$ cat config.mk
export PLATFORM = asap7
export DESIGN_NAME = soc_reset_seq
export DESIGN_NICKNAME = d
export VERILOG_FILES = /design/src/rtl/soc_reset_seq.sv
export SDC_FILE = /design/constraint.sdc
export NUM_CORES = 1
export LEC_CHECK = 0
export ABC_AREA = 1
export BUFFER_PORTS_ARGS = -buffer_cell BUFx4_ASAP7_75t_R
export CORE_MARGIN = 1.5
export CORE_UTILIZATION = 60
export CORNER = TC
export CTS_CLUSTER_DIAMETER = 40
export DETAILED_ROUTE_END_ITERATION = 12
export HOLD_SLACK_MARGIN = 3.0
export PLACE_DENSITY = 0.8
export SLEW_MARGIN = 20
export SYNTH_ARGS = -nofsm -noshare
export SYNTH_HDL_FRONTEND = slang
export SYNTH_SLANG_ARGS = --single-unit
$ cat constraint.sdc
# times in ps, capacitances in fF
create_clock -name clk_i -period 290 [get_ports clk_i]
set_input_delay 14.5 -clock clk_i [delete_from_list [all_inputs] [get_ports clk_i]]
set_output_delay 14.5 -clock clk_i [all_outputs]
set_load 2 [all_outputs]
$ cat src/rtl/soc_reset_seq.sv
`default_nettype none
// ----------------------------------------------------------------------------
// soc_reset_seq: clean active-low SoC reset from PLL lock and debounced button,
// with last-cause record. Optional watchdog built with SOC_RESET_WDT_EN.
// Revision: 1.0
// ----------------------------------------------------------------------------
module soc_reset_seq #(
   parameter int SYNC_STAGES     = 2,
   parameter int DEBOUNCE_CYCLES = 100000,
   parameter int HOLD_CYCLES     = 256,
   parameter int WDT_CYCLES      = 16777216
) (
   input  logic       clk_i,
   input  logic       reset_i,
   input  logic       pll_locked_i,
   input  logic       button_ni,
   input  logic       wdt_kick_i,
   output logic       soc_reset_no,
   output logic [1:0] state_o,
   output logic [1:0] reset_cause_o
);

   localparam int DB_W   = (DEBOUNCE_CYCLES > 1) ? $clog2(DEBOUNCE_CYCLES) : 1;
   localparam int HOLD_W = (HOLD_CYCLES > 1) ? $clog2(HOLD_CYCLES) : 1;
   localparam logic [DB_W-1:0]   DB_LAST   = DB_W'(DEBOUNCE_CYCLES - 1);
   localparam logic [HOLD_W-1:0] HOLD_LAST = HOLD_W'(HOLD_CYCLES - 1);

   localparam logic [1:0] CAUSE_POR    = 2'b00;
   localparam logic [1:0] CAUSE_BUTTON = 2'b01;
   localparam logic [1:0] CAUSE_LOCK   = 2'b10;
   localparam logic [1:0] CAUSE_WDT    = 2'b11;

   typedef enum logic [1:0] {
      ST_WAIT_LOCK = 2'b00,
      ST_HOLD      = 2'b01,
      ST_RUN       = 2'b10
   } state_t;

   state_t                 state_q, state_d;
   logic [1:0]             cause_q, cause_d;
   logic [SYNC_STAGES-1:0] lock_sync_q, lock_sync_d;
   logic [SYNC_STAGES-1:0] btn_sync_q, btn_sync_d;
   logic                   btn_db_q, btn_db_d;
   logic [DB_W-1:0]        db_cnt_q, db_cnt_d;
   logic [HOLD_W-1:0]      hold_cnt_q, hold_cnt_d;
   logic                   lock_s, btn_s;
   logic                   wdt_expire;

   assign lock_s = lock_sync_q[SYNC_STAGES-1];
   assign btn_s  = btn_sync_q[SYNC_STAGES-1];

   always_ff @(posedge clk_i or posedge reset_i) begin
      if (reset_i) begin
         state_q     <= ST_WAIT_LOCK;
         cause_q     <= CAUSE_POR;
         lock_sync_q <= '0;
         btn_sync_q  <= '1;
         btn_db_q    <= 1'b1;
         db_cnt_q    <= '0;
         hold_cnt_q  <= '0;
      end else begin
         state_q     <= state_d;
         cause_q     <= cause_d;
         lock_sync_q <= lock_sync_d;
         btn_sync_q  <= btn_sync_d;
         btn_db_q    <= btn_db_d;
         db_cnt_q    <= db_cnt_d;
         hold_cnt_q  <= hold_cnt_d;
      end
   end

   // Debounce: accept a new level only after DEBOUNCE_CYCLES consecutive mismatches.
   always_comb begin
      lock_sync_d = {lock_sync_q[SYNC_STAGES-2:0], pll_locked_i};
      btn_sync_d  = {btn_sync_q[SYNC_STAGES-2:0], button_ni};
      btn_db_d    = btn_db_q;
      db_cnt_d    = '0;
      if (btn_s != btn_db_q) begin
         if (db_cnt_q == DB_LAST) begin
            btn_db_d = btn_s;
         end else begin
            db_cnt_d = db_cnt_q + DB_W'(1);
         end
      end
   end

   always_comb begin
      state_d    = state_q;
      cause_d    = cause_q;
      hold_cnt_d = '0;
      case (state_q)
         ST_WAIT_LOCK: begin
            if (lock_s && btn_db_q) begin
               state_d = ST_HOLD;
            end
         end
         ST_HOLD: begin
            // An aborted hold leaves the cause alone: the sequence never completed.
            if (!lock_s || !btn_db_q) begin
               state_d = ST_WAIT_LOCK;
            end else if (hold_cnt_q == HOLD_LAST) begin
               state_d = ST_RUN;
            end else begin
               hold_cnt_d = hold_cnt_q + HOLD_W'(1);
            end
         end
         ST_RUN: begin
            if (!lock_s) begin
               state_d = ST_WAIT_LOCK;
               cause_d = CAUSE_LOCK;
            end else if (!btn_db_q) begin
               state_d = ST_WAIT_LOCK;
               cause_d = CAUSE_BUTTON;
            end else if (wdt_expire) begin
               state_d = ST_WAIT_LOCK;
               cause_d = CAUSE_WDT;
            end
         end
         default: state_d = ST_WAIT_LOCK;
      endcase
   end

`ifdef SOC_RESET_WDT_EN
   localparam int WDT_W = (WDT_CYCLES > 1) ? $clog2(WDT_CYCLES) : 1;
   localparam logic [WDT_W-1:0] WDT_LAST = WDT_W'(WDT_CYCLES - 1);

   logic [WDT_W-1:0] wdt_cnt_q, wdt_cnt_d;

   always_ff @(posedge clk_i or posedge reset_i) begin
      if (reset_i) begin
         wdt_cnt_q <= '0;
      end else begin
         wdt_cnt_q <= wdt_cnt_d;
      end
   end

   // Held at zero outside RUN, so every RUN entry starts a fresh timeout.
   always_comb begin
      wdt_cnt_d  = '0;
      wdt_expire = 1'b0;
      if (state_q == ST_RUN && !wdt_kick_i) begin
         if (wdt_cnt_q == WDT_LAST) begin
            wdt_expire = 1'b1;
         end else begin
            wdt_cnt_d = wdt_cnt_q + WDT_W'(1);
         end
      end
   end
`else
   logic unused_wdt;
   assign unused_wdt = wdt_kick_i ^ (WDT_CYCLES > 0);
   assign wdt_expire = 1'b0;
`endif

   assign soc_reset_no  = (state_q == ST_RUN);
   assign state_o       = state_q;
   assign reset_cause_o = cause_q;

endmodule
`default_nettype wire

$ cat asap7_excerpts/config.mk
# From asap7/config.mk (excerpt)
# The design's config.mk overrides what is set with ?=.
export DONT_USE_CELLS          = *x1p*_ASAP7* *xp*_ASAP7*
export DONT_USE_CELLS          += SDF* ICG*
export MIN_ROUTING_LAYER       ?= M2
export MIN_CLK_ROUTING_LAYER   ?= M4
export MAX_ROUTING_LAYER       ?= M7
$ cat asap7_excerpts/tech.lef
# From asap7/lef/asap7_tech_1x_201209.lef (excerpt)
LAYER M2
  TYPE ROUTING ;
  DIRECTION HORIZONTAL ;
  WIDTH 0.018 ;
  PITCH 0.045 0.036 ;
END M2
LAYER M3
  TYPE ROUTING ;
  DIRECTION VERTICAL ;
  PITCH 0.036 ;
  WIDTH 0.018 ;
END M3
LAYER M4
  TYPE ROUTING ;
  DIRECTION HORIZONTAL ;
  PITCH 0.048 ;
  WIDTH 0.024 ;
END M4
LAYER M5
  TYPE ROUTING ;
  DIRECTION VERTICAL ;
  PITCH 0.048 ;
  WIDTH 0.024 ;
END M5
LAYER M6
  TYPE ROUTING ;
  DIRECTION HORIZONTAL ;
  PITCH 0.064 ;
  WIDTH 0.032 ;
END M6
LAYER M7
  TYPE ROUTING ;
  DIRECTION VERTICAL ;
  PITCH 0.064 ;
  WIDTH 0.032 ;
  TYPE ROUTING ;
  DIRECTION VERTICAL ;
END M7
# From asap7/lef/asap7sc7p5t_28_R_1x_220121a.lef (excerpt)
SITE asap7sc7p5t
  CLASS CORE ;
  SIZE 0.054 BY 0.270 ;
END asap7sc7p5t
$ cat asap7_excerpts/setRC.tcl
# From asap7/setRC.tcl (excerpt)
# Resistance in kohm and capacitance in fF, per um of wire. Final timing uses extracted values instead.
set_layer_rc -layer M2 -resistance 4.62311E-02 -capacitance 1.84542E-01
set_layer_rc -layer M3 -resistance 3.63251E-02 -capacitance 1.53955E-01
set_layer_rc -layer M4 -resistance 2.03083E-02 -capacitance 1.89434E-01
set_layer_rc -layer M5 -resistance 1.93005E-02 -capacitance 1.71593E-01
set_layer_rc -layer M6 -resistance 1.18619E-02 -capacitance 1.76146E-01
set_layer_rc -layer M7 -resistance 1.25311E-02 -capacitance 1.47030E-01
set_wire_rc -signal -resistance 3.23151E-02 -capacitance 1.73323E-01
set_wire_rc -clock -resistance 5.13971E-02 -capacitance 1.44549E-01
$ cat asap7_excerpts/cells.lib
/* Excerpt of the cell library that the flow read, with its values unchanged. Cells: for some kinds
   of gate, the type with the most total area after synthesis. It also covers part of the worst
   setup path after synthesis. Delay tables are given for some arcs of that path, cut to the rows
   and columns near its slews and loads. Where several tables fit an arc's edges, the slowest sets
   its delay; tables that set no delay on this path are left out. The other tables are samples, cut
   to their first index points. Units and nominal conditions, the same in each file, are given once.
   Other cells, attributes and tables are omitted. */
/* asap7/lib/NLDM/asap7sc7p5t_AO_RVT_TT_nldm_211120.lib.gz */
library (asap7sc7p5t_AO_RVT_TT_nldm_211120) {
  delay_model : table_lookup;
  capacitive_load_unit (1,ff);
  leakage_power_unit : "1pW";
  time_unit : "1ps";
  voltage_unit : "1V";
  nom_temperature : 25;
  nom_voltage : 0.7;
  operating_conditions (PVT_0P7V_25C) {
    process : 1;
    temperature : 25;
    voltage : 0.7;
  }
  lu_table_template (delay_template_7x7_x1) {
    variable_1 : input_net_transition;
    variable_2 : total_output_net_capacitance;
  }
  cell (AOI21x1_ASAP7_75t_R) {
    area : 0.11664;
    pin (Y) {
      direction : output;
      function : "(!A1 * !B) + (!A2 * !B)";
      max_capacitance : 23.04;
      timing () {
        related_pin : "B";
        timing_sense : negative_unate;
        timing_type : combinational;
        when : "(A1 * !A2)";
        cell_rise (delay_template_7x7_x1) {
          index_1 ("5, 10, 20");
          index_2 ("0.36, 0.72, 1.44");
          values ( \
            "8.80199, 10.2761, 13.1697", \
            "10.3047, 11.7541, 14.7002", \
            "13.0771, 14.8806, 17.9231" \
          );
        }
      }
    }
    pin (A1) {
      direction : input;
      capacitance : 1.11252;
      rise_capacitance : 1.09883;
      fall_capacitance : 1.11252;
    }
    pin (A2) {
      direction : input;
      capacitance : 0.963289;
      rise_capacitance : 0.963289;
      fall_capacitance : 0.962465;
    }
    pin (B) {
      direction : input;
      capacitance : 1.13437;
      rise_capacitance : 1.13437;
      fall_capacitance : 1.1324;
    }
  }
}
/* asap7/lib/NLDM/asap7sc7p5t_SEQ_RVT_TT_nldm_220123.lib */
library (asap7sc7p5t_SEQ_RVT_TT_nldm_220123) {
  lu_table_template (delay_template_7x7) {
    variable_1 : input_net_transition;
    variable_2 : total_output_net_capacitance;
  }
  power_lut_template (passive_power_template_7x1) {
    variable_1 : input_transition_time;
  }
  cell (DFFASRHQNx1_ASAP7_75t_R) {
    area : 0.37908;
    leakage_power () {
      value : 288.555;
    }
    pin (QN) {
      direction : output;
      function : "IQN";
      max_capacitance : 46.08;
      timing () {
        related_pin : "CLK";
        timing_sense : non_unate;
        timing_type : rising_edge;
        cell_rise (delay_template_7x7) {
          index_1 ("5, 10");
          index_2 ("2.88, 5.76, 11.52");
          values ( \
            "65.0016, 79.1087, 103.387", \
            "66.7304, 80.8384, 105.117" \
          );
        }
      }
    }
    pin (CLK) {
      direction : input;
      capacitance : 0.462899;
      rise_capacitance : 0.462899;
      fall_capacitance : 0.461096;
      internal_power () {
        when : "(!D * !RESETN * !SETN * !QN)";
        rise_power (passive_power_template_7x1) {
          index_1 ("5, 10");
          values ( \
            "0.267014, 0.264108" \
          );
        }
      }
    }
    pin (D) {
      direction : input;
      capacitance : 0.561679;
      rise_capacitance : 0.561679;
      fall_capacitance : 0.558755;
    }
    pin (RESETN) {
      direction : input;
      capacitance : 0.73979;
      rise_capacitance : 0.73979;
      fall_capacitance : 0.737324;
    }
    pin (SETN) {
      direction : input;
      capacitance : 1.07945;
      rise_capacitance : 1.07724;
      fall_capacitance : 1.07945;
    }
    ff (IQN,IQNN) {
      clear : "!SETN";
      clocked_on : "CLK";
      next_state : "!D";
      preset : "!RESETN";
    }
  }
}
/* asap7/lib/NLDM/asap7sc7p5t_SIMPLE_RVT_TT_nldm_211120.lib.gz */
library (asap7sc7p5t_SIMPLE_RVT_TT_nldm_211120) {
  lu_table_template (delay_template_7x7_x1) {
    variable_1 : input_net_transition;
    variable_2 : total_output_net_capacitance;
  }
  power_lut_template (power_template_7x7_x1) {
    variable_1 : input_transition_time;
    variable_2 : total_output_net_capacitance;
  }
  cell (NAND2x1_ASAP7_75t_R) {
    area : 0.08748;
    leakage_power () {
      value : 91.2355;
    }
    pin (Y) {
      direction : output;
      function : "(!A) + (!B)";
      max_capacitance : 46.08;
    }
    pin (A) {
      direction : input;
      capacitance : 0.990183;
      rise_capacitance : 0.990183;
      fall_capacitance : 0.953971;
    }
    pin (B) {
      direction : input;
      capacitance : 0.990331;
      rise_capacitance : 0.988843;
      fall_capacitance : 0.990331;
    }
  }
  cell (NAND2x2_ASAP7_75t_R) {
    area : 0.1458;
    pin (Y) {
      direction : output;
      function : "(!A) + (!B)";
      max_capacitance : 92.16;
      timing () {
        related_pin : "B";
        timing_sense : negative_unate;
        timing_type : combinational;
        cell_rise (delay_template_7x7_x1) {
          index_1 ("10, 20, 40, 80");
          index_2 ("2.88, 5.76");
          values ( \
            "13.3457, 19.2224", \
            "16.9193, 22.8014", \
            "22.6464, 30.0821", \
            "30.8978, 40.9095" \
          );
        }
      }
    }
    pin (A) {
      direction : input;
      capacitance : 1.92205;
      rise_capacitance : 1.92205;
      fall_capacitance : 1.84754;
    }
    pin (B) {
      direction : input;
      capacitance : 2.03952;
      rise_capacitance : 2.03814;
      fall_capacitance : 2.03952;
    }
  }
  cell (NOR2x1_ASAP7_75t_R) {
    area : 0.08748;
    leakage_power () {
      value : 82.0628;
    }
    pin (Y) {
      direction : output;
      function : "(!A * !B)";
      max_capacitance : 46.08;
      internal_power () {
        related_pin : "B";
        rise_power (power_template_7x7_x1) {
          index_1 ("5, 10");
          index_2 ("0.72, 1.44, 2.88");
          values ( \
            "0.228081, 0.232551, 0.235763", \
            "0.22085, 0.227728, 0.229636" \
          );
        }
      }
    }
    pin (A) {
      direction : input;
      capacitance : 1.00136;
      rise_capacitance : 0.963743;
      fall_capacitance : 1.00136;
    }
    pin (B) {
      direction : input;
      capacitance : 1.01718;
      rise_capacitance : 1.01718;
      fall_capacitance : 1.01471;
    }
  }
  cell (NOR2x2_ASAP7_75t_R) {
    area : 0.1458;
    pin (Y) {
      direction : output;
      function : "(!A * !B)";
      max_capacitance : 92.16;
      timing () {
        related_pin : "A";
        timing_sense : negative_unate;
        timing_type : combinational;
        cell_fall (delay_template_7x7_x1) {
          index_1 ("40, 80");
          index_2 ("2.88, 5.76, 11.52");
          values ( \
            "21.9103, 27.9938, 37.7915", \
            "29.2631, 37.7358, 50.7992" \
          );
        }
      }
    }
    pin (A) {
      direction : input;
      capacitance : 1.93079;
      rise_capacitance : 1.86264;
      fall_capacitance : 1.93079;
    }
    pin (B) {
      direction : input;
      capacitance : 2.05083;
      rise_capacitance : 2.05083;
      fall_capacitance : 2.04352;
    }
  }
}
---- Cells and area after synthesis, for the excerpt's cell types ----
cells by type
  library cell                   count  area (µm²)
  DFFASRHQNx1                    34     12.889
  NOR2x1                         26     2.274
  NAND2x1                        22     1.925
  AOI21x1                        8      0.933
  NAND2x2                        4      0.583
  NOR2x2                         4      0.583
  types not in the excerpt (17)  88     7.961
  all cells                      186    27.148

---- Cell delays on the worst setup path before layout ----
OpenSTA, ideal clock, no wires.
launch
  kind .................................... flip-flop to flip-flop
  clock arrival at the launching flip-flop .. 0.0 ps
arcs
  library cell  arc        transitions   input transition (ps)  output load (fF)  arc delay (ps)  output arrival (ps)
  DFFASRHQNx1   CLK to QN  rise to rise  0.0                    3.93              68.4            68.4
  NOR2x2        A to Y     rise to fall  48.0                   4.31              26.6            95.0
  NAND2x2       A to Y     fall to rise  28.2                   8.75              33.6            128.7
  NOR2x2        A to Y     rise to fall  47.4                   7.60              33.1            161.8
  NAND2x2       B to Y     fall to rise  38.0                   3.13              22.7            184.5
  NAND2x1       B to Y     rise to fall  24.9                   1.13              12.7            197.2
  AOI21x1       B to Y     fall to rise  14.6                   0.56              12.5            209.7
at the end point
  data arrival time ....................... 209.7 ps
  data required time ...................... 263.9 ps
  setup slack ............................. 54.2 ps

==> impl_metrics.yaml <==
placed_design:
  place_hpwl_um: 322
  port_buffers: 8
  placed_area_um2: 30.9
  globalplace.congestion: 0.525
route:
  highest_layer: "M5"
  first_iter_violations: 23
  routed_wl_um: 418
  ant_nets: 0
  routedLengthm2_um: 152
  drc_errors: 0
  vias_per_cell: 5.67
  num_vias: 1656
  wl_per_cell_um: 1.43
  first_pass_iters: 2
  wl_m3_um: 217
  wl_m4_um: 39
setup_path:
  crit_required_ps: 322
  cp.depth: 6
  r2r_cells: 6
  worst-path-buf-inv: 0
  cp_data_arrival_time_ps: 290
  crit_path_top_delay_cell: "DFFASRHQNx1"
  path_max_fanout: 8
  cp_slowest_stage_delay_ps: 81
  worstPathCellList: "NOR2x2 -> NAND2x2 -> NOR2x2 -> NAND2x2 -> NAND2x1 -> AOI21x1"
  crit_end: "db_cnt_q[11]"
  reg2reg_slack_ps: 33
  r2r-end: "db_cnt_q[11]"
  critical_path.top_delay_family: "simple AND/OR/NAND/NOR gates"
  worstSetupStartpoint: "db_cnt_q[0]"
  end_kind: "flop"
  worst_r2r_startpoint: "db_cnt_q[0]"
  critPathKind: "flop to flop"
  cp-start-kind: "flop"
die:
  die_w_um: 9.73
  die-area_um2: 94.6
  die_y_um: 9.73
  core_um2: 43.4
  ios: 10
  start_util_pct: 62.6
  rows: 24
yosys:
  synth-xor-area-share_pct: 5.42
  postSynthCellCount: 186
  synthTopCellsByCount: "34 x DFFASRHQNx1, 27 x INVx1, 26 x NOR2x1"
  postSynthAreaPerCell_um2: 0.146
  synth_area_leaders: "DFFASRHQNx1 47%, NOR2x1 8.4%, NAND2x1 7.1%, INVx1 4.4%, AND3x1 4.2%"
  synthDominantAreaCellType: "DFFASRHQNx1"
  synth_fa_ha_area_share_pct: 0
  ys_types: 23
  synth_top_area_share_pct: 47.5
  ys_ff_latch: 34
  ys.flop_type: "DFFASRHQNx1"
  synthArstFlopShare_pct: 100
  yosys_warnings: 1
  synth_comb_area_leader: "simple AND/OR/NAND/NOR gates"
  yosysMostFrequentCell: "DFFASRHQNx1"
  synth_compound_gate_area_share_pct: 9.67
  ys_seq_area_share_pct: 47.5
  netlist_area_um2: 27.1
  synth-simple-area-share_pct: 32.2
timing:
  tns_ps: 0
  worstMarginPinSlew_ps: 99.7
  min_period_ps: 257
  setup-violations-final: 0
  rsz0062_at_grt: "false"
  finalCritPeriodShare_pct: 88.7
  fin_skew_ps: 4.97
  slew_headroom_pct: 68.8
  fmax_ghz: 3.89
  slew_violations: 0
  hold_viol_final: 0
global_routing:
  grt_max_degree: 14
  grt_pass1_wl_um: 717
  grt_pass1_vias: 1610
  grt-ovfl-total: 0
  grt_use_total_pct: 5.77
status:
  status: "complete, no violations"
final_layout:
  antennaDiodeCount: 0
  multi_input_area_um2: 12.8
  nFillCells: 213
  regArea_um2: 12.9
  drive_gt1_share_pct: 22.5
  finalNetCount: 248
  utilization_pct: 74.5
  final_area_um2: 32.3
  area_growth_pct: 19.0
power:
  switching_share_pct: 30.0
  intPower_uw: 133
  sequentialPowerShare_pct: 43.9
  share_comb_of_total_power_pct: 7.7
  power.density_mw_per_mm2: 5860
  p_leak_uw: 0.0210
  ir_drop_mv: 1.59
  power.net_switching_uw: 56.8
  clkPwrFrac_pct: 48.4
clocking:
  cts_buffers: 5
  cts_root_buffer: "BUFx2"
  insertion_delay_ps: 52
  htreeDepth: 2
  clkTransAtPathRegs_ps: 31
  clockBufferDepth: 2
  cts.sinks: 34
  cts_tree: "done"
run:
  drv_cap: 0
hold_path:
  holdCritPathClass: "input pin to flop"
[per-stage QoR]
step                cells  hold slack (ps)  total power [µW]  setup WS, ps
finish                292             17.3               189          32.9
global route          292             11.6               196          19.0
CTS                   292             15.0               190          33.1
detailed placement    276             27.3              98.5          34.9
global placement      276             27.1              98.0          42.7
floorplan             219             4.12              95.5          54.2
[cell type report]
cell class                      count  area share, %
Tie cell                           34           4.60
Timing Repair Buffer               18           4.87
Tap cell                           48           4.33
Inverter                           29           4.02
Sequential cell                    34           39.9
Clock buffer                        8           2.53
Multi-Input combinational cell    121           39.8
[cells by family (layout without fill, tap and decap cells)]
logic type,count (synthesis),count (layout)
other,1,34
DFF,34,34
buffers and inverters,30,55
xor gates and xnor gates,9,9
AOI/OAI and AO/OA,24,24
and+or+nand+nor,88,88
[registers in the layout, indices dropped and copies added, names as in the netlist]
signal         count
db_cnt_q          17
hold_cnt_q         8
btn_sync_q         2
lock_sync_q        2
reset_cause_o      2
state_o            2
btn_db_q           1
[power groups by stage]
stage	Sequential, µW	Clock (µW)	Combinational (µW)
CTS	83.2	92.9	14.2
global route	83.2	97.7	15.5
floorplan	85.8	0	9.63
global placement	85.9	0	12.2
finish	83.2	91.6	14.5
detailed placement	86.1	0	12.4
[placed cells by master (no fill, tap or decap), types with 4 or more instances in the layout]
| cell | netlist | routed |
|---|---|---|
| DFFASRHQNx1 | 34 | 34 |
| NOR2x1 | 26 | 26 |
| AOI21x1 | 8 | 8 |
| AND3x1 | 13 | 13 |
| AND2x2 | 8 | 8 |
| NOR2x2 | 4 | 4 |
| OAI21x1 | 6 | 6 |
| BUFx2 | 1 | 14 |
| NAND3x1 | 6 | 6 |
| AO21x1 | 7 | 7 |
| NAND2x2 | 4 | 4 |
| INVx1 | 27 | 27 |
| XOR2x2 | 5 | 5 |
| NAND2x1 | 22 | 22 |
| BUFx4 | 0 | 8 |
| TIEHIx1 | 1 | 34 |
[worst min path at each step]
stage | from | endpoint | depth (start not counted) | slack (ps)
after floorplan | button_ni | btn_sync_q[0] | 0 | 4
after global placement | button_ni | btn_sync_q[0] | 1 | 27
after detailed placement | pll_locked_i | lock_sync_q[0] | 1 | 27
after CTS | pll_locked_i | lock_sync_q[0] | 4 | 15
after global routing | pll_locked_i | lock_sync_q[0] | 4 | 12
final | button_ni | btn_sync_q[0] | 4 | 17
[layer usage]
layer	global-route usage (%)	vias to the layer above
M1	-	649
M2	12.3	910
M3	11.5	85
M4	2.47	12
M5	1.82	0
M6	0	0
M7	0	-
[worst reg2reg max path: cells and delay by family (launching register included)]
kind            cells  stage delay (ps)
flops               1               81
compound gates      1               14
simple gates        5              143
[what timing repair did]
action                                 in CTS  in global routing
setup endpoints to repair                   0                  0
resized for setup                           0                  0
setup buffers                               0                  0
endpoints found under the hold margin      11                  0
hold buffers                                8                  0
No activity file was read; power rests on OpenSTA's default activity.
